--- config.mk ---
export PLATFORM = ihp-sg13g2
export DESIGN_NAME = hb_run_controller_flat
export DESIGN_NICKNAME = d
export VERILOG_FILES = /design/src/rtl/hb_pkg.sv /design/src/rtl/hb_run_controller_if.sv /design/src/rtl/hb_tick_gen.sv /design/src/rtl/hb_run_controller.sv /design/src/flat_wrapper.sv
export SDC_FILE = /design/constraint.sdc
export NUM_CORES = 1
export LEC_CHECK = 0
export BUFFER_PORTS_ARGS = -buffer_cell sg13g2_buf_2
export CAP_MARGIN = 30
export CORE_MARGIN = 25
export CORE_UTILIZATION = 30
export DETAILED_ROUTE_END_ITERATION = 10
export GPL_ROUTABILITY_DRIVEN = 0
export PLACE_DENSITY = 0.48
export SETUP_SLACK_MARGIN = 0.4
export SLEW_MARGIN = 40
export SYNTH_ARGS = -nofsm -noshare
export SYNTH_HDL_FRONTEND = slang
export SYNTH_HIERARCHICAL = 1
export SYNTH_SLANG_ARGS = --single-unit
--- constraint.sdc ---
create_clock -name i_clk -period 1.15 [get_ports i_clk]
set_input_delay 0 -clock i_clk [delete_from_list [all_inputs] [get_ports i_clk]]
set_output_delay 0 -clock i_clk [all_outputs]
set_load 0.1 [all_outputs]
--- src/rtl/hb_pkg.sv ---
// Shared definitions for the happy-birthday run sequencing logic:
// FSM state encoding, default timing constants and widths.
package hb_pkg;

  localparam int unsigned DEF_BURST_CYCLES  = 256;
  localparam int unsigned DEF_DRAIN_TIMEOUT = 1024;
  localparam int unsigned DEF_GAP_CYCLES    = 16;
  localparam int unsigned DEF_AUTO_PERIOD   = 10000;
  localparam int unsigned DEF_CNT_W         = 16;
  localparam int unsigned RUN_CNT_W         = 8;

  typedef enum logic [1:0] {
    IDLE  = 2'd0,
    TX    = 2'd1,
    DRAIN = 2'd2,
    GAP   = 2'd3
  } hb_state_t;

  // Largest of three widths; used to size the shared phase counter.
  function automatic int unsigned max3(input int unsigned a,
                                       input int unsigned b,
                                       input int unsigned c);
    int unsigned m;
    m = a;
    if (b > m) m = b;
    if (c > m) m = c;
    return m;
  endfunction

endpackage

--- src/rtl/hb_run_controller_if.sv ---
// Board-side request/result bundle for the run controller.
// master: board inputs / receiver side; slave: the controller itself.
interface hb_run_controller_if
  import hb_pkg::*;
#(
  parameter int unsigned CNT_W = DEF_CNT_W
) ();

  logic                 i_start;
  logic                 i_auto_en;
  logic                 i_abort;
  logic                 o_tx_en_n;
  logic [CNT_W-1:0]     i_hit_count;
  logic                 i_hit_count_valid;
  logic [CNT_W-1:0]     o_result;
  logic                 o_result_valid;
  logic                 o_busy;
  logic                 o_timeout;
  logic [RUN_CNT_W-1:0] o_run_count;

  modport master (
    output i_start,
    output i_auto_en,
    output i_abort,
    output i_hit_count,
    output i_hit_count_valid,
    input  o_tx_en_n,
    input  o_result,
    input  o_result_valid,
    input  o_busy,
    input  o_timeout,
    input  o_run_count
  );

  modport slave (
    input  i_start,
    input  i_auto_en,
    input  i_abort,
    input  i_hit_count,
    input  i_hit_count_valid,
    output o_tx_en_n,
    output o_result,
    output o_result_valid,
    output o_busy,
    output o_timeout,
    output o_run_count
  );

endinterface

--- src/rtl/hb_tick_gen.sv ---
// Periodic auto-tick divider. Counts 0..AUTO_PERIOD-1 while enabled and
// emits a registered one-cycle tick when the count wraps; held at 0 when
// disabled.
module hb_tick_gen
  import hb_pkg::*;
#(
  parameter int unsigned AUTO_PERIOD = DEF_AUTO_PERIOD
) (
  input  logic i_clk,
  input  logic i_rst_n,
  input  logic i_en,
  output logic o_tick
);

  localparam int unsigned TW = $clog2(AUTO_PERIOD + 1);

  logic [TW-1:0] cnt;
  logic          wrap;

  assign wrap = (cnt == TW'(AUTO_PERIOD - 1));

  // Divider counter and registered tick.
  always_ff @(posedge i_clk or negedge i_rst_n) begin
    if (!i_rst_n) begin
      cnt    <= '0;
      o_tick <= 1'b0;
    end else if (!i_en) begin
      cnt    <= '0;
      o_tick <= 1'b0;
    end else begin
      o_tick <= wrap;
      cnt    <= wrap ? '0 : cnt + 1'b1;
    end
  end

endmodule

--- src/rtl/hb_run_controller.sv ---
// Run sequencer for the birthday TX/RX datapath: arbitrates manual and
// auto run requests, drives the active-low TX enable for a fixed burst,
// waits for a rising receiver valid (with timeout), latches the hit count,
// then enforces an idle gap before the next grant.
module hb_run_controller
  import hb_pkg::*;
#(
  parameter int unsigned BURST_CYCLES  = DEF_BURST_CYCLES,
  parameter int unsigned DRAIN_TIMEOUT = DEF_DRAIN_TIMEOUT,
  parameter int unsigned GAP_CYCLES    = DEF_GAP_CYCLES,
  parameter int unsigned AUTO_PERIOD   = DEF_AUTO_PERIOD,
  parameter int unsigned CNT_W         = DEF_CNT_W
) (
  input  logic                i_clk,
  input  logic                i_rst_n,
  hb_run_controller_if.slave  bus
);

  // One counter serves TX, DRAIN and GAP since the phases never overlap.
  localparam int unsigned CW = max3($clog2(BURST_CYCLES + 1),
                                    $clog2(DRAIN_TIMEOUT + 1),
                                    $clog2(GAP_CYCLES + 1));

  hb_state_t            state, state_n;
  logic [CW-1:0]        cnt, cnt_n;
  logic                 pend_man, pend_man_n;
  logic                 pend_auto, pend_auto_n;
  logic                 valid_q;
  logic                 auto_tick;

  logic                 req_man, req_auto;
  logic                 grant;
  logic                 hit_edge;
  logic                 capture;
  logic                 timeout_set;

  logic                 tx_en_n_q;
  logic [CNT_W-1:0]     result_q;
  logic                 result_valid_q;
  logic                 busy_q;
  logic                 timeout_q;
  logic [RUN_CNT_W-1:0] run_count_q;

  hb_tick_gen #(
    .AUTO_PERIOD (AUTO_PERIOD)
  ) u_tick_gen (
    .i_clk   (i_clk),
    .i_rst_n (i_rst_n),
    .i_en    (bus.i_auto_en),
    .o_tick  (auto_tick)
  );

  // Next-state, counter, pending-flag and event decode.
  always_comb begin
    state_n     = state;
    cnt_n       = cnt;
    grant       = 1'b0;
    capture     = 1'b0;
    timeout_set = 1'b0;
    req_man     = pend_man | bus.i_start;
    req_auto    = pend_auto | auto_tick;
    pend_man_n  = req_man;
    pend_auto_n = req_auto;
    hit_edge    = bus.i_hit_count_valid & ~valid_q;

    if (bus.i_abort) begin
      // Abort dominates everything: no grant, no capture, requests dropped.
      state_n     = IDLE;
      pend_man_n  = 1'b0;
      pend_auto_n = 1'b0;
    end else begin
      case (state)
        IDLE: begin
          if (req_man || req_auto) begin
            grant   = 1'b1;
            state_n = TX;
            cnt_n   = CW'(BURST_CYCLES - 1);
            if (req_man) pend_man_n  = 1'b0;
            else         pend_auto_n = 1'b0;
          end
        end
        TX: begin
          if (cnt == '0) begin
            state_n = DRAIN;
            cnt_n   = CW'(DRAIN_TIMEOUT - 1);
          end else begin
            cnt_n = cnt - 1'b1;
          end
        end
        DRAIN: begin
          // Edge is tested first so it wins over a same-cycle timeout.
          if (hit_edge) begin
            capture = 1'b1;
            state_n = GAP;
            cnt_n   = CW'(GAP_CYCLES - 1);
          end else if (cnt == '0) begin
            timeout_set = 1'b1;
            state_n     = GAP;
            cnt_n       = CW'(GAP_CYCLES - 1);
          end else begin
            cnt_n = cnt - 1'b1;
          end
        end
        GAP: begin
          if (cnt == '0) state_n = IDLE;
          else           cnt_n   = cnt - 1'b1;
        end
        default: state_n = IDLE;
      endcase
    end
  end

  // FSM state, phase counter, pending flags and valid history.
  always_ff @(posedge i_clk or negedge i_rst_n) begin
    if (!i_rst_n) begin
      state     <= IDLE;
      cnt       <= '0;
      pend_man  <= 1'b0;
      pend_auto <= 1'b0;
      valid_q   <= 1'b0;
    end else begin
      state     <= state_n;
      cnt       <= cnt_n;
      pend_man  <= pend_man_n;
      pend_auto <= pend_auto_n;
      valid_q   <= bus.i_hit_count_valid;
    end
  end

  // Registered outputs, derived from the next state so they align with it.
  always_ff @(posedge i_clk or negedge i_rst_n) begin
    if (!i_rst_n) begin
      tx_en_n_q      <= 1'b1;
      result_q       <= '0;
      result_valid_q <= 1'b0;
      busy_q         <= 1'b0;
      timeout_q      <= 1'b0;
      run_count_q    <= '0;
    end else begin
      tx_en_n_q      <= (state_n != TX);
      busy_q         <= (state_n != IDLE);
      result_valid_q <= capture;
      if (capture) begin
        result_q    <= bus.i_hit_count;
        run_count_q <= run_count_q + 1'b1;
      end
      if (grant)            timeout_q <= 1'b0;
      else if (timeout_set) timeout_q <= 1'b1;
    end
  end

  assign bus.o_tx_en_n      = tx_en_n_q;
  assign bus.o_result       = result_q;
  assign bus.o_result_valid = result_valid_q;
  assign bus.o_busy         = busy_q;
  assign bus.o_timeout      = timeout_q;
  assign bus.o_run_count    = run_count_q;

endmodule

--- src/flat_wrapper.sv ---
// flat-port wrapper written by rule: the top's interface ports become plain ports
module hb_run_controller_flat import hb_pkg::*;
#(
  parameter int unsigned BURST_CYCLES  = DEF_BURST_CYCLES,
  parameter int unsigned DRAIN_TIMEOUT = DEF_DRAIN_TIMEOUT,
  parameter int unsigned GAP_CYCLES    = DEF_GAP_CYCLES,
  parameter int unsigned AUTO_PERIOD   = DEF_AUTO_PERIOD,
  parameter int unsigned CNT_W         = DEF_CNT_W
)
  (i_clk, i_rst_n, bus_i_start, bus_i_auto_en, bus_i_abort, bus_i_hit_count, bus_i_hit_count_valid, bus_o_tx_en_n, bus_o_result, bus_o_result_valid, bus_o_busy, bus_o_timeout, bus_o_run_count);
  hb_run_controller_if #(.CNT_W(CNT_W)) bus_i ();
  input  logic i_clk;
  input  logic i_rst_n;
  input wire logic [$bits(bus_i.i_start)-1:0] bus_i_start;
  input wire logic [$bits(bus_i.i_auto_en)-1:0] bus_i_auto_en;
  input wire logic [$bits(bus_i.i_abort)-1:0] bus_i_abort;
  input wire logic [$bits(bus_i.i_hit_count)-1:0] bus_i_hit_count;
  input wire logic [$bits(bus_i.i_hit_count_valid)-1:0] bus_i_hit_count_valid;
  output wire logic [$bits(bus_i.o_tx_en_n)-1:0] bus_o_tx_en_n;
  output wire logic [$bits(bus_i.o_result)-1:0] bus_o_result;
  output wire logic [$bits(bus_i.o_result_valid)-1:0] bus_o_result_valid;
  output wire logic [$bits(bus_i.o_busy)-1:0] bus_o_busy;
  output wire logic [$bits(bus_i.o_timeout)-1:0] bus_o_timeout;
  output wire logic [$bits(bus_i.o_run_count)-1:0] bus_o_run_count;
  assign bus_i.i_start = bus_i_start;
  assign bus_i.i_auto_en = bus_i_auto_en;
  assign bus_i.i_abort = bus_i_abort;
  assign bus_i.i_hit_count = bus_i_hit_count;
  assign bus_i.i_hit_count_valid = bus_i_hit_count_valid;
  assign bus_o_tx_en_n = bus_i.o_tx_en_n;
  assign bus_o_result = bus_i.o_result;
  assign bus_o_result_valid = bus_i.o_result_valid;
  assign bus_o_busy = bus_i.o_busy;
  assign bus_o_timeout = bus_i.o_timeout;
  assign bus_o_run_count = bus_i.o_run_count;
  hb_run_controller #(.BURST_CYCLES(BURST_CYCLES), .DRAIN_TIMEOUT(DRAIN_TIMEOUT), .GAP_CYCLES(GAP_CYCLES), .AUTO_PERIOD(AUTO_PERIOD), .CNT_W(CNT_W)) u_core (.i_clk(i_clk), .i_rst_n(i_rst_n), .bus(bus_i));
endmodule
--- ihp-sg13g2_excerpts/config.mk ---
# Excerpt of ihp-sg13g2/config.mk
# A value set with ?= is a default, which the design's own settings replace.
export DONT_USE_CELLS += \
sg13g2_lgcp_1 \
sg13g2_sighold \
sg13g2_slgcp_1 \
sg13g2_dfrbp_2
export IO_PLACER_V ?= Metal2
export IO_PLACER_H ?= Metal3
export CORE_MARGIN ?= 17.5
export PLACE_DENSITY ?= 0.65
export MIN_ROUTING_LAYER    ?= Metal2
export MAX_ROUTING_LAYER    ?= Metal5
--- ihp-sg13g2_excerpts/tech.lef ---
# Excerpt of ihp-sg13g2/lef/sg13g2_tech.lef
LAYER Metal2
  TYPE ROUTING ;
  DIRECTION VERTICAL ;
  PITCH 0.48 ;
  WIDTH 0.20 ;
END Metal2
LAYER Metal3
  TYPE ROUTING ;
  DIRECTION HORIZONTAL ;
  PITCH 0.42 ;
  WIDTH 0.20 ;
END Metal3
LAYER Metal4
  TYPE ROUTING ;
  DIRECTION VERTICAL ;
  PITCH 0.48 ;
  WIDTH 0.20 ;
END Metal4
LAYER Metal5
  TYPE ROUTING ;
  DIRECTION HORIZONTAL ;
  PITCH 0.42 ;
  WIDTH 0.20 ;
END Metal5
# Excerpt of ihp-sg13g2/lef/sg13g2_stdcell.lef
SITE CoreSite
  CLASS CORE ;
  SIZE 0.48 BY 3.78 ;
END CoreSite
--- ihp-sg13g2_excerpts/setRC.tcl ---
# Excerpt of ihp-sg13g2/setRC.tcl
# kohm/um and pF/um, for estimates until the routed wires are extracted.
set_layer_rc -layer Metal2 -resistance 2.53519E-03 -capacitance 1.69121E-04
set_layer_rc -layer Metal3 -resistance 1.54329E-03 -capacitance 1.82832E-04
set_layer_rc -layer Metal4 -resistance 6.31424E-04 -capacitance 1.66454E-04
set_layer_rc -layer Metal5 -resistance 6.84051E-04 -capacitance 8.57431E-05
set_wire_rc -signal -resistance 2.07259E-03 -capacitance 1.73072E-04
set_wire_rc -clock -resistance 2.48603E-03 -capacitance 1.44812E-04
--- ihp-sg13g2_excerpts/cells.lib ---
/* An excerpt, not the whole library; the values are those that the flow read. It holds, for a
   selection of cell families, the type with the most total area after synthesis (run 1). It also
   covers part of the worst setup path after layout (run 1). Some of that path's arcs have their
   delay table, with only the index points near the path's slews and loads. Where several tables fit
   an arc's edges, the slowest sets its delay; tables that set no delay on this path are left out.
   Everything else is left out. */
/* ihp-sg13g2/lib/sg13g2_stdcell_typ_1p20V_25C.lib */
library (sg13g2_stdcell_typ_1p20V_25C) {
  delay_model : table_lookup;
  capacitive_load_unit (1,pf);
  leakage_power_unit : "1pW";
  time_unit : "1ns";
  voltage_unit : "1V";
  nom_temperature : 25;
  nom_voltage : 1.2;
  operating_conditions (sg13g2_stdcell_typ_1p20V_25C) {
    process : 1;
    temperature : 25;
    voltage : 1.2;
  }
  lu_table_template (TIMING_DELAY_7x7ds1) {
    variable_1 : input_net_transition;
    variable_2 : total_output_net_capacitance;
  }
  cell (sg13g2_a21o_1) {
    area : 12.7008;
    pin (X) {
      direction : "output";
      function : "((A1*A2)+B1)";
      max_capacitance : 0.3;
      timing () {
        related_pin : "B1";
        timing_sense : positive_unate;
        timing_type : combinational;
        when : "(A1 * !A2)";
        cell_rise (TIMING_DELAY_7x7ds1) {
          index_1 ("0.0186, 0.0966");
          index_2 ("0.001, 0.0234");
          values ( \
            "0.0528939, 0.119182", \
            "0.0869486, 0.154797" \
          );
        }
      }
    }
    pin (A1) {
      direction : "input";
      capacitance : 0.00271758;
      rise_capacitance : 0.00270998;
      fall_capacitance : 0.00272519;
    }
    pin (A2) {
      direction : "input";
      capacitance : 0.00280734;
      rise_capacitance : 0.00285139;
      fall_capacitance : 0.00276328;
    }
    pin (B1) {
      direction : "input";
      capacitance : 0.00263163;
      rise_capacitance : 0.00269596;
      fall_capacitance : 0.00256731;
    }
  }
  cell (sg13g2_buf_2) {
    area : 9.072;
    pin (X) {
      direction : "output";
      function : "A";
      max_capacitance : 0.6;
      timing () {
        related_pin : "A";
        timing_sense : positive_unate;
        timing_type : combinational;
        cell_rise (TIMING_DELAY_7x7ds1) {
          index_1 ("0.0966, 0.174");
          index_2 ("0.001, 0.0468");
          values ( \
            "0.0935084, 0.164723", \
            "0.117733, 0.190429" \
          );
        }
      }
    }
    pin (A) {
      direction : "input";
      capacitance : 0.00261926;
      rise_capacitance : 0.002663;
      fall_capacitance : 0.00257552;
    }
  }
  cell (sg13g2_buf_8) {
    area : 23.5872;
    pin (X) {
      direction : "output";
      function : "A";
      max_capacitance : 2.4;
      timing () {
        related_pin : "A";
        timing_sense : positive_unate;
        timing_type : combinational;
        cell_rise (TIMING_DELAY_7x7ds1) {
          index_1 ("0.0186, 0.0966");
          index_2 ("0.001, 0.1872");
          values ( \
            "0.0558704, 0.128711", \
            "0.0936785, 0.167695" \
          );
        }
      }
    }
    pin (A) {
      direction : "input";
      capacitance : 0.00856578;
      rise_capacitance : 0.00870885;
      fall_capacitance : 0.00842272;
    }
  }
  cell (sg13g2_dfrbpq_1) {
    area : 48.9888;
    cell_leakage_power : 510.516;
    pin (Q) {
      direction : "output";
      function : "IQ";
      max_capacitance : 0.3;
    }
    pin (CLK) {
      direction : "input";
      capacitance : 0.00276968;
      rise_capacitance : 0.00296935;
      fall_capacitance : 0.00253673;
    }
    pin (D) {
      direction : "input";
      capacitance : 0.00141962;
      rise_capacitance : 0.00140953;
      fall_capacitance : 0.00142972;
    }
    pin (RESET_B) {
      direction : "input";
      capacitance : 0.00508666;
      rise_capacitance : 0.00509659;
      fall_capacitance : 0.00507838;
    }
    ff (IQ,IQN) {
      clear : "RESET_B'";
      clocked_on : "CLK";
      next_state : "D";
    }
  }
  cell (sg13g2_dfrbpq_2) {
    area : 50.8032;
    pin (Q) {
      direction : "output";
      function : "IQ";
      max_capacitance : 0.6;
      timing () {
        related_pin : "CLK";
        timing_sense : non_unate;
        timing_type : rising_edge;
        cell_fall (TIMING_DELAY_7x7ds1) {
          index_1 ("0.0186, 0.0966");
          index_2 ("0.001, 0.0468");
          values ( \
            "0.166796, 0.229169", \
            "0.204373, 0.266674" \
          );
        }
      }
    }
    pin (CLK) {
      direction : "input";
      capacitance : 0.00277906;
      rise_capacitance : 0.00297907;
      fall_capacitance : 0.00254571;
    }
    pin (D) {
      direction : "input";
      capacitance : 0.00142328;
      rise_capacitance : 0.00141333;
      fall_capacitance : 0.00143324;
    }
    pin (RESET_B) {
      direction : "input";
      capacitance : 0.00513072;
      rise_capacitance : 0.00514108;
      fall_capacitance : 0.00512209;
    }
    ff (IQ,IQN) {
      clear : "RESET_B'";
      clocked_on : "CLK";
      next_state : "D";
    }
  }
  cell (sg13g2_mux2_1) {
    area : 18.144;
    cell_leakage_power : 246.339;
    pin (X) {
      direction : "output";
      function : "(!S*A0)+(S*A1)";
      max_capacitance : 0.3;
    }
    pin (A0) {
      direction : "input";
      capacitance : 0.00278055;
      rise_capacitance : 0.00282301;
      fall_capacitance : 0.00273808;
    }
    pin (A1) {
      direction : "input";
      capacitance : 0.00288461;
      rise_capacitance : 0.0029269;
      fall_capacitance : 0.00284232;
    }
    pin (S) {
      direction : "input";
      capacitance : 0.00505031;
      rise_capacitance : 0.00509659;
      fall_capacitance : 0.00500403;
    }
  }
  cell (sg13g2_nand3_1) {
    area : 9.072;
    pin (Y) {
      direction : "output";
      function : "!(A*B*C)";
      max_capacitance : 0.3;
      timing () {
        related_pin : "B";
        timing_sense : negative_unate;
        timing_type : combinational;
        cell_fall (TIMING_DELAY_7x7ds1) {
          index_1 ("0.0966, 0.174, 0.3294");
          index_2 ("0.001, 0.0234");
          values ( \
            "0.0793009, 0.223065", \
            "0.0964369, 0.254611", \
            "0.119542, 0.308527" \
          );
        }
      }
    }
    pin (A) {
      direction : "input";
      capacitance : 0.00287977;
      rise_capacitance : 0.00291574;
      fall_capacitance : 0.0028438;
    }
    pin (B) {
      direction : "input";
      capacitance : 0.00300949;
      rise_capacitance : 0.00311491;
      fall_capacitance : 0.00290407;
    }
    pin (C) {
      direction : "input";
      capacitance : 0.00297917;
      rise_capacitance : 0.00310025;
      fall_capacitance : 0.00285809;
    }
  }
  cell (sg13g2_nor4_2) {
    area : 21.7728;
    pin (Y) {
      direction : "output";
      function : "!(A+B+C+D)";
      max_capacitance : 0.6;
      timing () {
        related_pin : "A";
        timing_sense : negative_unate;
        timing_type : combinational;
        cell_rise (TIMING_DELAY_7x7ds1) {
          index_1 ("0.0186, 0.0966, 0.174");
          index_2 ("0.001, 0.0468");
          values ( \
            "0.111204, 0.386114", \
            "0.13666, 0.41212", \
            "0.153314, 0.431654" \
          );
        }
      }
    }
    pin (A) {
      direction : "input";
      capacitance : 0.00575888;
      rise_capacitance : 0.00569235;
      fall_capacitance : 0.0058254;
    }
    pin (B) {
      direction : "input";
      capacitance : 0.00571716;
      rise_capacitance : 0.00569981;
      fall_capacitance : 0.0057345;
    }
    pin (C) {
      direction : "input";
      capacitance : 0.00567206;
      rise_capacitance : 0.00570015;
      fall_capacitance : 0.00564397;
    }
    pin (D) {
      direction : "input";
      capacitance : 0.00553397;
      rise_capacitance : 0.00571868;
      fall_capacitance : 0.00534926;
    }
  }
  cell (sg13g2_o21ai_1) {
    area : 9.072;
    pin (Y) {
      direction : "output";
      function : "!((A1+A2)*B1)";
      max_capacitance : 0.3;
      timing () {
        related_pin : "A2";
        timing_sense : negative_unate;
        timing_type : combinational;
        cell_rise (TIMING_DELAY_7x7ds1) {
          index_1 ("0.0966, 0.174, 0.3294");
          index_2 ("0.001, 0.0234");
          values ( \
            "0.0878974, 0.251992", \
            "0.108542, 0.286795", \
            "0.138326, 0.351492" \
          );
        }
      }
    }
    pin (A1) {
      direction : "input";
      capacitance : 0.00337155;
      rise_capacitance : 0.00346418;
      fall_capacitance : 0.00327892;
    }
    pin (A2) {
      direction : "input";
      capacitance : 0.0033406;
      rise_capacitance : 0.00352754;
      fall_capacitance : 0.00315366;
    }
    pin (B1) {
      direction : "input";
      capacitance : 0.00320963;
      rise_capacitance : 0.00329962;
      fall_capacitance : 0.00311964;
    }
  }
  cell (sg13g2_xnor2_1) {
    area : 14.5152;
    cell_leakage_power : 194.767;
    pin (Y) {
      direction : "output";
      function : "!(A^B)";
      max_capacitance : 0.3;
    }
    pin (A) {
      direction : "input";
      capacitance : 0.00562179;
      rise_capacitance : 0.00565498;
      fall_capacitance : 0.0055886;
    }
    pin (B) {
      direction : "input";
      capacitance : 0.00508831;
      rise_capacitance : 0.00510961;
      fall_capacitance : 0.00506701;
    }
  }
}
# Yosys cells after proc, flatten, opt, wreduce, memory -nomap -nowiden
# Index checks and enable logic that the tools add are counted.
[totals]
word_cells = 69
out_inout_bits = 28
ff_bits = 59
input_bits = 22
[op_classes]
bitwise_logic = 5
n_eq_ne = 7
n_addsub = 3
n_reduce_logical = 6
muxes = 35
[op_table]
columns = ["op", "n"]
rows = [
  ["$mux W11", 5],
  ["$pmux W11 S4", 1],
  ["$mux W14", 2],
  ["$mux W1", 20],
  ["$add A14 B1 Y14 const B", 1],
  ["$eq A14 B14 Y1 const B", 1],
  ["$mux W2", 6],
  ["$logic_not A11 Y1", 1],
  ["$sub A11 B1 Y11 const B", 1],
  ["$add A8 B1 Y8 const B", 1],
  ["$pmux W2 S4", 1],
  ["$eq A2 B2 Y1 const B", 2],
  ["$ne A2 B1 Y1 const B", 2],
  ["$reduce_bool A2 Y1", 2],
  ["$reduce_and A3 Y1", 1],
  ["$eq A2 B1 Y1 const B", 1],
  ["$logic_not A2 Y1", 1],
  ["$ne A2 B2 Y1 const B", 1],
  ["$not A1 Y1", 2],
  ["$or A1 B1 Y1", 2],
  ["$and A1 B1 Y1", 1],
  ["$logic_or A1 B1 Y1", 1],
]

# Longest topological paths before layout
# Gate-level depths: netlist (run 1).
[logic_depth]
word_depth = 7
depth_mapped = 6
depth_no_buf = 6

# Cells and area by module
# Netlist (run 1), hierarchy kept.
[by_module_without_submodules]
columns = ["module", "area_each_um2", "instances", "cells_per_inst", "seq_area_each_um2"]
rows = [
  ["hb_run_controller", 3674.1, 1, 176, 2155.5],
  ["hb_tick_gen", 1284.6, 1, 70, 734.8],
]

# Worst setup path before layout (run 1)
# Ideal clock, no wire load.
[synth_timing]
path_kind = "reg2reg"
startpoint = "register u_core.cnt[0]"
endpoint = "register u_core.cnt[7]"
period_less_slack_ns = 1.206
arrival_ns = 1.088
slack_ns = -0.056
path_stages_with_launch = 7
setup_time_ns = 0.119
n_path_buf = 1
required_ns = 1.031
path_cell_list = "dfrbpq_1 nor3_2 nand3_1 o21ai_1 buf_8 nor3_1 a21o_1"
[synth_via]
elab_chain_cells = 4
word_cells_on_any_way = 9
cone_classes = "add/sub: 1; eq/ne: 1; mux: 5; reduce/logical: 2"
[synth_rtl]
columns = ["item", "line", "text"]
rows = [
  ["start: declaration", "hb_run_controller.sv:25", "logic [CW-1:0] cnt, cnt_n;"],
  ["start signal: assignment", "hb_run_controller.sv:123", "cnt <= cnt_n;"],
  ["$sub A11 B1 Y11 or $logic_not A11 Y1 (tied branches)", "--", ""],
  ["$mux W11", "hb_run_controller.sv:96", "end else if (cnt == '0) begin"],
  ["$mux W11", "hb_run_controller.sv:92", "if (hit_edge) begin"],
  ["$pmux W11 S4", "hb_run_controller.sv:72", "case (state)"],
]
# Several ways; a longest one is shown, not always the timed one. The select of a mux whose other input is x is not followed.
# A chain may end at the register's enable or synchronous reset.

# Final worst setup path (run 1)
[layout_timing]
startpoint = "register u_core.cnt[4]"
endpoint = "register u_core.cnt[1]"
[layout_via]
elab_chain_cells = 4
word_cells_on_any_way = 7
cone_classes = "eq/ne: 1; mux: 4; reduce/logical: 2"
[layout_rtl]
columns = ["item", "line"]
rows = [
  ["$logic_not A11 Y1 (*)", "hb_run_controller.sv:83, hb_run_controller.sv:96, hb_run_controller.sv:105"],
  ["$mux W11", "hb_run_controller.sv:96"],
  ["$mux W11", "hb_run_controller.sv:92"],
  ["$pmux W11 S4", "hb_run_controller.sv:72"],
]
# Mark *: on every way between the ends. The rest lies on a longest branch, timed or not.

# Cells and area after synthesis (run 1), for the excerpt's cell types
[synth_cells_by_type]
columns = ["lib_cell", "n", "area_um2"]
rows = [
  ["dfrbpq_1", 59, 2890.3],
  ["mux2_1", 17, 308.4],
  ["xnor2_1", 17, 246.8],
  ["o21ai_1", 17, 154.2],
  ["nand3_1", 10, 90.7],
  ["nor4_2", 3, 65.3],
  ["a21o_1", 4, 50.8],
  ["buf_8", 1, 23.6],
  ["types not in the excerpt (23)", 118, 1128.5],
  ["total", 246, 4958.7],
]

# Cell delays on the worst setup path of the routed design (run 1)
# Loads are pin plus wire capacitance. Wire resistance can move a delay away from a plain table lookup.
[layout_path_start]
path_kind = "reg2reg"
launch_clk_at_ns = 0.3292
[layout_arcs]
columns = ["lib_cell", "arc", "edge_in_out", "wire_delay_in_ns", "in_slew_ns", "fanout", "output_load_pF", "arc_delay_ns", "t_out_ns"]
rows = [
  ["dfrbpq_2", "CLK->Q", "rise->fall", 0.0000, 0.0322, 2, 0.0106, 0.1864, 0.5156],
  ["nor4_2", "A->Y", "fall->rise", 0.0001, 0.0299, 2, 0.0116, 0.1785, 0.6942],
  ["nand3_1", "B->Y", "rise->fall", 0.0002, 0.1547, 2, 0.0078, 0.1389, 0.8333],
  ["o21ai_1", "A2->Y", "fall->rise", 0.0001, 0.1020, 2, 0.0083, 0.1430, 0.9764],
  ["buf_2", "A->X", "rise->rise", 0.0001, 0.1218, 4, 0.0387, 0.1601, 1.1365],
  ["buf_8", "A->X", "rise->rise", 0.0004, 0.0890, 5, 0.0212, 0.0980, 1.2349],
  ["a21o_1", "B1->X", "rise->rise", 0.0002, 0.0269, 1, 0.0054, 0.0695, 1.3046],
  ["a21oi_1", "A1->Y", "rise->fall", 0.0000, 0.0372, 1, 0.0025, 0.0529, 1.3576],
]
[layout_capture]
arrival_ns = 1.3576
required_ns = 1.3562
slack_ns = -0.0014

==> results of run 1 <==
## sequential cells by signal (all words and copies together) (netlist names)
name / flops
u_core/u_tick_gen/cnt: 14
u_core/bus.o_tx_en_n: 1
u_core/u_tick_gen/o_tick: 1
u_core/state: 2
u_core/bus.o_result_valid: 1
u_core/bus.o_busy: 1
u_core/bus.o_result: 16
u_core/pend_man: 1
u_core/cnt: 11
u_core/valid_q: 1
u_core/pend_auto: 1
u_core/bus.o_timeout: 1
u_core/bus.o_run_count: 8
## layout make-up
cell class	count	area [um^2]
clock buffer	27	464
clock inverter	5	27.2
fill	956	8600
inverter	11	65.3
multi-input combinational	170	2020
sequential	59	2920
timing repair buffer	143	1830
## metal layers
layer	vias up	part of all wire	GRT usage
Metal3	20	0.39	0.0638
Metal1	1233	-	-
Metal2	975	0.60	0.119
Metal4	0	0.0083	0
Metal5	-	0	0
## cell families (layout without fill, tap and decap cells)
logic type / Yosys count / count (layout) / synth area share
AO/OA/AOI/OAI: 37 / 37 / 0.0710
XOR/XNOR: 22 / 22 / 0.0644
buffers and inverters: 17 / 186 / 0.0413
flip-flops: 59 / 59 / 0.583
multiplexers: 17 / 17 / 0.0622
AND/OR/NAND/NOR: 94 / 94 / 0.178
## metrics by stage
step                hold WS (ns)  instance area (um^2)
finish                    0.0453                  7330
global route              0.0471                  7330
CTS                      0.00607                  7080
detailed placement         0.114                  5730
global placement           0.112                  5730
floorplan                 0.0322                  5090
## Yosys cell counts, types with 3 or more instances
library cell  number
nor2_1            27
nor3_1            10
or4_1              3
dfrbpq_1          59
nand4_1            5
a21o_1             4
inv_1             10
xor2_1             5
o21ai_1           17
nor2b_1            3
nand3_1           10
nor4_2             3
mux2_1            17
and2_1             3
xnor2_1           17
nand2b_1           4
nor4_1             6
nand2_1           12
a21oi_1           15
## final timing paths
check | slack [ns] | end
max | -0.001 | u_core/cnt[1]
min | 0.05 | u_core/pend_auto
max reg2reg | -0.001 | u_core/cnt[1]
min reg2reg | 0.29 | u_core/bus.o_run_count[2]
max in group asynchronous | 0.49 | u_core/cnt[3]
min in group asynchronous | 0.22 | u_core/bus.o_result[10]
## worst max-delay path, stage by stage (launching register included)
cell and delay [ns]:
dfrbpq_2 0.19, nor4_2 0.18, nand3_1 0.14, o21ai_1 0.14, buf_2 0.16, buf_8 0.10
a21o_1 0.07, a21oi_1 0.05
## timing repair
| action | 4_1_cts | 5_1_grt |
|---|---|---|
| setup endpoints to repair | 77 | 71 |
| hold buffers | 21 | 0 |
| hold endpoints to repair | 30 | 0 |
| setup buffers | 17 | 8 |
| resized for setup | 66 | 31 |
| pin swaps | 24 | 14 |
## cells in the final DEF, fill, tap and decap left out, types with 2 or more instances in the layout
master         count
nor2_1            18
buf_16             2
dfrbpq_2          17
nor4_2             8
inv_1             15
dfrbpq_1          42
nand4_1            5
a21o_1             4
o21ai_1           17
buf_2             34
nand2b_1           4
a21oi_1           12
buf_8             37
nor3_1             6
nand3_1           10
nor3_2             5
nand2_1            5
nor2_2            10
a21oi_2            3
buf_1             59
or2_1              2
buf_4             17
nor2b_1            3
dlygate4sd3_1     21
mux2_1            17
or4_1              3
xnor2_1           17
and2_1             3
nand2_2            7
xor2_1             5
## power by group
group          internal, mW  switching (mW)
combinational         0.220           0.314
clock                  1.16           0.623
sequential             2.91          0.0696
total                  4.29            1.01
==> summary.md, run 1 <==
| Metric | Value |
|---|---|
| Clk sink count | 59 |
| Wire per inst | 23.7 um |
| DIE AREA | 0.0319 mm^2 |
| HP Start | bus_i_abort |
| R2r worst-path depth | 7 |
| Layout Utilization | 0.460 |
| Gr usage total | 0.0440 |
| Area contributors post-synth | dfrbpq_1 (58%), mux2_1 (6.2%), xnor2_1 (5.0%) |
| Mapped Area | 0.00496 mm^2 |
| Largest net degree at the start of global routing | 17 |
| Metal4 wire length | between 80 and 90 um |
| First drt pass iteration count | 4 |
| Die X | around 180 um |
| Num CTS Buffers | 17 |
| Worst setup SP type | flip-flop |
| Fin. max-slew vios | 0 |
| Dpl hpwl | about 7000 um |
| Initial Utilization | 0.311 |
| Measured slew at the worst slew-check pin | about 0.23 ns |
| PnR worst setup slack | -0.00145 ns |
| CP Capture Type | flip-flop |
| Layout Cells excl Fill | 415 |
| Status | complete, but fails checks |
| Crit path from | u_core/cnt[4] |
| Post-route minimum period | 1.15 ns |
| Worst hold stages | 5 |
| Share of layout cells above drive strength 1 | 0.347 |
| I/O Buffers | 49 |
| Critical path data arrival time | 1.36 ns |
| Cells after DPL | 337 |
| Tapcell Cnt | 0 |
| Yosys warns | 5 |
| Area delta synth->final | 47.7% |
| Register area share after synthesis | 0.583 |
| Critical R2R Launch | u_core/cnt[4] |
| Ys flop type | dfrbpq_1 |
| Total number of vias | 2228 |
| # rows | 33 |
| Worst VDD drop | roughly 0.022 V |
| Post-synthesis instance total | 246 |
| Yosys top cell by area | dfrbpq_1 |
| Lkg Pwr | 592 nW |
| Nets | between 400 and 500 |
| Critical Path Fanout Max | 5 |
| Starting DRT DRC Count | 80 |
| Setup WS pre-CTS | -0.0166 ns |
| Skew final | 0.00423 ns |
| Area share of the largest cell type after synthesis | 0.583 |
| IO Pins | 50 |
| Tot Pwr | 5.30 mW |
| Max-fanout violation count | 1 |
| Post-Syn Area per Cell | 20.2 um^2 |
| Fin crit share | 1.00 |
| Max-cap viol count | 0 |
| Synthesized flop and latch total | 59 |
| Remaining DRCs | 0 |
| RSZ-0062 raised after global routing | true |
| Metal3 WL post-DR | 3830 um |
| Hold WC Path Type | input port to flip-flop |
| Max clock buf depth | 2 |
| Vias per cell | 5.37 |
| GRT overflow | 0 |
| First-pass GRT wire length | between 15000 and 20000 um |
| Core box area | 0.0159 mm^2 |
| ANT nets after route | 0 |
| Number of global-route vias before repair | roughly 2400 |
| ANT cells | 0 |
| Total Wirelength | 9850 um |
| Final hold vios | 0 |
| # setup viols final | 1 |
| Initial antenna violation count | 0 |
| Worst skew pair latency | about 0.33 ns |
| Metal2 wire length | 5940 um |
| Die Ht | 179 um |
| Max Clock Freq | roughly 870 MHz |
| Setup TNS Final | -0.00145 ns |
| Failing checks | max-fanout violations, negative setup slack |
| Syn nets | ~270 |
| Type of the worst setup path | flip-flop to flip-flop |
| Power density cells | 723 mW/mm^2 |
| CTS tree | done |
| Worst slew margin | 0.910 |
| Worst path required time | 1.36 ns |
| Htree depth | 4 |
| Register clock-pin slew on the reported worst setup and hold paths | 0.03 ns |
| Synth cell types | 31 |
| Clock Tree Root | buf_4 |
Note: power is estimated with default switching activity, not from simulation.
==> inputs of run 2 (changes only) <==
--- a/config.mk
+++ b/config.mk
@@ -11,7 +11,6 @@
 export CORE_UTILIZATION = 30
 export DETAILED_ROUTE_END_ITERATION = 10
 export GPL_ROUTABILITY_DRIVEN = 0
-export PLACE_DENSITY = 0.48
 export SETUP_SLACK_MARGIN = 0.4
 export SLEW_MARGIN = 40
 export SYNTH_ARGS = -nofsm -noshare
==> run 2 against run 1 <==
  * The run ends with max-fanout violations unresolved
  * Worst setup slack improved by 0.072 ns
  * Sequential power barely moved
  * Clock skew barely moved
  * Largest power group unchanged
  * Flip-flop and latch count did not move
  * Via count barely moved
  * Clock power barely moved
  * Final cell count fell by 4.1%
  * Sequential share of layout area rose by 0.73 points
  * Largest cell class unchanged
  * First-iteration DRC count rose by 39%
  * Die area did not move
  * Register-to-register slack improved by 0.07 ns
  * Combinational power barely moved
==> summary.md, run 2 (synthesized netlist as in run 1, its figures left out) <==
| Metric | Value |
|---|---|
| Status | complete, but fails checks |
| Failing checks | max-fanout violations |
| Number of global-route vias before repair | 2375 (-2.1%) |
| Fin area | 0.00721 mm^2 (-1.6%) |
| Htree depth | 4 (unchanged) |
| Worst setup SP type | flip-flop |
| First-pass GRT wire length | 15200 um (-0.80%) |
| First drt pass iteration count | 4 (unchanged) |
| Cell Int Power | 4.29 mW (about the same) |
| Sequential power share | 0.563 (about the same) |
| Nets | 407 (-4.0%) |
| Metal4 wire length | 169 um (+110%) |
| DIE AREA | 0.0319 mm^2 (unchanged) |
| Worst VDD drop | 0.0125 V (-43%) |
| Clk sink count | 59 (unchanged) |
| Critical path data arrival time | 1.29 ns (-0.07 ns) |
| Crit path from | u_core/cnt[6] |
| Worst path required time | 1.36 ns (about the same) |
| Lkg Pwr | 608 nW (+2.7%) |
| Clock Tree Root | buf_4 |
| Initial Utilization | 0.311 (unchanged) |
| HP Start | bus_i_start |
| Max incr delay on CP | 0.18 ns (about the same) |
| Metal2 wire length | 5500 um (-7.5%) |
| Sw Ratio | 0.190 (-0.000361) |
| Hold WC Path Type | input port to flip-flop |
| ANT cells | 0 (unchanged) |
| Max Clock Freq | 926 MHz (+6.6%) |
| Share of layout cells above drive strength 1 | 0.347 (about the same) |
| Most common cell after layout, fill and taps aside | buf_1 |
| Max reg flops | 16 (unchanged) |
| Total Wirelength | 9890 um (+0.33%) |
| Metal3 WL post-DR | 4200 um (+9.7%) |
| Vias per cell | 5.60 (+4.4%) |
| Starting DRT DRC Count | 111 (+39%) |
| RSZ-0062 raised after global routing | true |
| Commonest non-fill, non-tap cells in the layout | buf_1 (45), buf_8 (40), dfrbpq_1 (39) |
| Max-cap viol count | 0 (unchanged) |
| Measured slew at the worst slew-check pin | 0.234 ns (+0.00744 ns) |
| Largest net degree at the start of global routing | 17 (unchanged) |
| Worst slew margin | 0.907 (-0.00297) |
| Remaining DRCs | 0 (unchanged) |
| Critical path's slowest cell | dfrbpq_1 |
| Number of fill cells in the layout | 913 (-4.5%) |
| Initial antenna violation count | 0 (unchanged) |
| Critical R2R Launch | u_core/cnt[6] |
| ANT nets after route | 0 (unchanged) |
| Critical Path Fanout Max | 6 (+1) |
| Total number of vias | 2230 (+0.090%) |
| Final hold slack | 0.0591 ns (+0.0138 ns) |
| Max clock buf depth | 2 (unchanged) |
| CTS tree | done |
| Fin crit share | 0.939 (-0.0622) |
| Dpl hpwl | 6730 um (-4.0%) |
| # rows | 33 (unchanged) |
| Critical path, cell by cell | nor4_2 > nand3_1 > o21ai_1 > buf_2 > buf_1 > nor3_2 > a21o_1 |
| IO Pins | 50 (unchanged) |
| Tapcell Cnt | 0 (unchanged) |
| Post-DP Area | 0.00568 mm^2 (-0.95%) |
| # setup viols final | 0 (-1) |
| GRT overflow | 0 (unchanged) |
| Area delta synth->final | 45.4% |
| Setup TNS Final | 0 ns (+0.00145 ns) |
| Tot Pwr | 5.30 mW (unchanged) |
| Max-fanout violation count | 1 (unchanged) |
| Worst skew pair latency | 0.33 ns (about the same) |
| Power density cells | 735 mW/mm^2 (+1.6%) |
| Core box area | 0.0159 mm^2 (unchanged) |
| Psw | 1.01 mW (-0.19%) |
| Die X | 179 um (unchanged) |
| Clk pwr share | 0.335 (about the same) |
| Wire per inst | 24.8 um (+4.6%) |
| PnR worst setup slack | 0.0701 ns (+0.0716 ns) |
| Final hold vios | 0 (unchanged) |
| Register clock-pin slew on the reported worst setup and hold paths | 0.03 ns (about the same) |
| Num CTS Buffers | 17 (unchanged) |
| Skew final | 0.00440 ns (+0.000174 ns) |
| Gr usage total | 0.0432 (-0.000815) |
| Die Ht | 179 um (unchanged) |
| Fin. max-slew vios | 0 (unchanged) |
| CP Capture Type | flip-flop |
| I/O Buffers | 49 (unchanged) |
| Post-route minimum period | 1.08 ns (-0.0716 ns) |
| Setup WS pre-CTS | 0.0440 ns (+0.0606 ns) |
| Type of the worst setup path | flip-flop to flip-flop |
| Combinational power share | 0.101 (about the same) |
[run 2: routing by layer]
layer	up-vias	share of wire	global-route usage
Metal1	1197	-	-
Metal2	1009	0.56	0.108
Metal3	21	0.42	0.0690
Metal4	3	0.017	0.000574
Metal5	-	0.0020	0
[run 2: cell type report]
class / count / area (um^2) / area share
multi-input combinational: 170 / 2000 / 0.278
timing repair buffer: 126 / 1730 / 0.239
clock inverter: 5 / 27.2 / 0.00378
inverter: 11 / 61.7 / 0.00856
sequential: 59 / 2930 / 0.406
clock buffer: 27 / 464 / 0.0644
[run 2: timing repair]
action	CTS	global route
pin swaps	21	12
setup endpoints to repair	76	76
setup buffers	13	4
gates resized for setup	60	33
hold buffers	22	0
hold endpoints to repair	38	0
[run 2: worst paths after layout]
path / endpoint / slack [ns] / cells past startpoint
max in group asynchronous: u_core/u_tick_gen/cnt[3] / 0.47 / 4
worst min register to register: u_core/bus.o_run_count[2] / 0.30 / 1
min in group asynchronous: u_core/bus.o_result[15] / 0.28 / 2
worst min-delay path: u_core/bus.o_timeout / 0.06 / 5
worst max register to register: u_core/cnt[7] / 0.07 / 7
worst max-delay path: u_core/cnt[7] / 0.07 / 7
[run 2: critical path, delay by kind of cell (launching register included)]
family,cells,cell delay (ns)
AOI/OAI and AO/OA,2,0.21
buffers and inverters,2,0.22
DFF,1,0.18
and+or+nand+nor,3,0.34
[run 2: per-stage QoR]
step                 util  instances
global route        0.453        398
CTS                 0.438        394
finish              0.453        398
detailed placement  0.356        327
global placement    0.356        327
floorplan               -        246
[run 2: power groups by stage]
stage / clock network [mW] / logic, mW / registers (mW)
2_1_floorplan: 0 / 0.138 / 3.14
3_5_place_dp: 0 / 0.424 / 3.00
3_3_place_gp: 0 / 0.420 / 3.00
5_1_grt: 1.92 / 0.575 / 2.99
6_report: 1.78 / 0.537 / 2.98
4_1_cts: 1.81 / 0.503 / 2.98
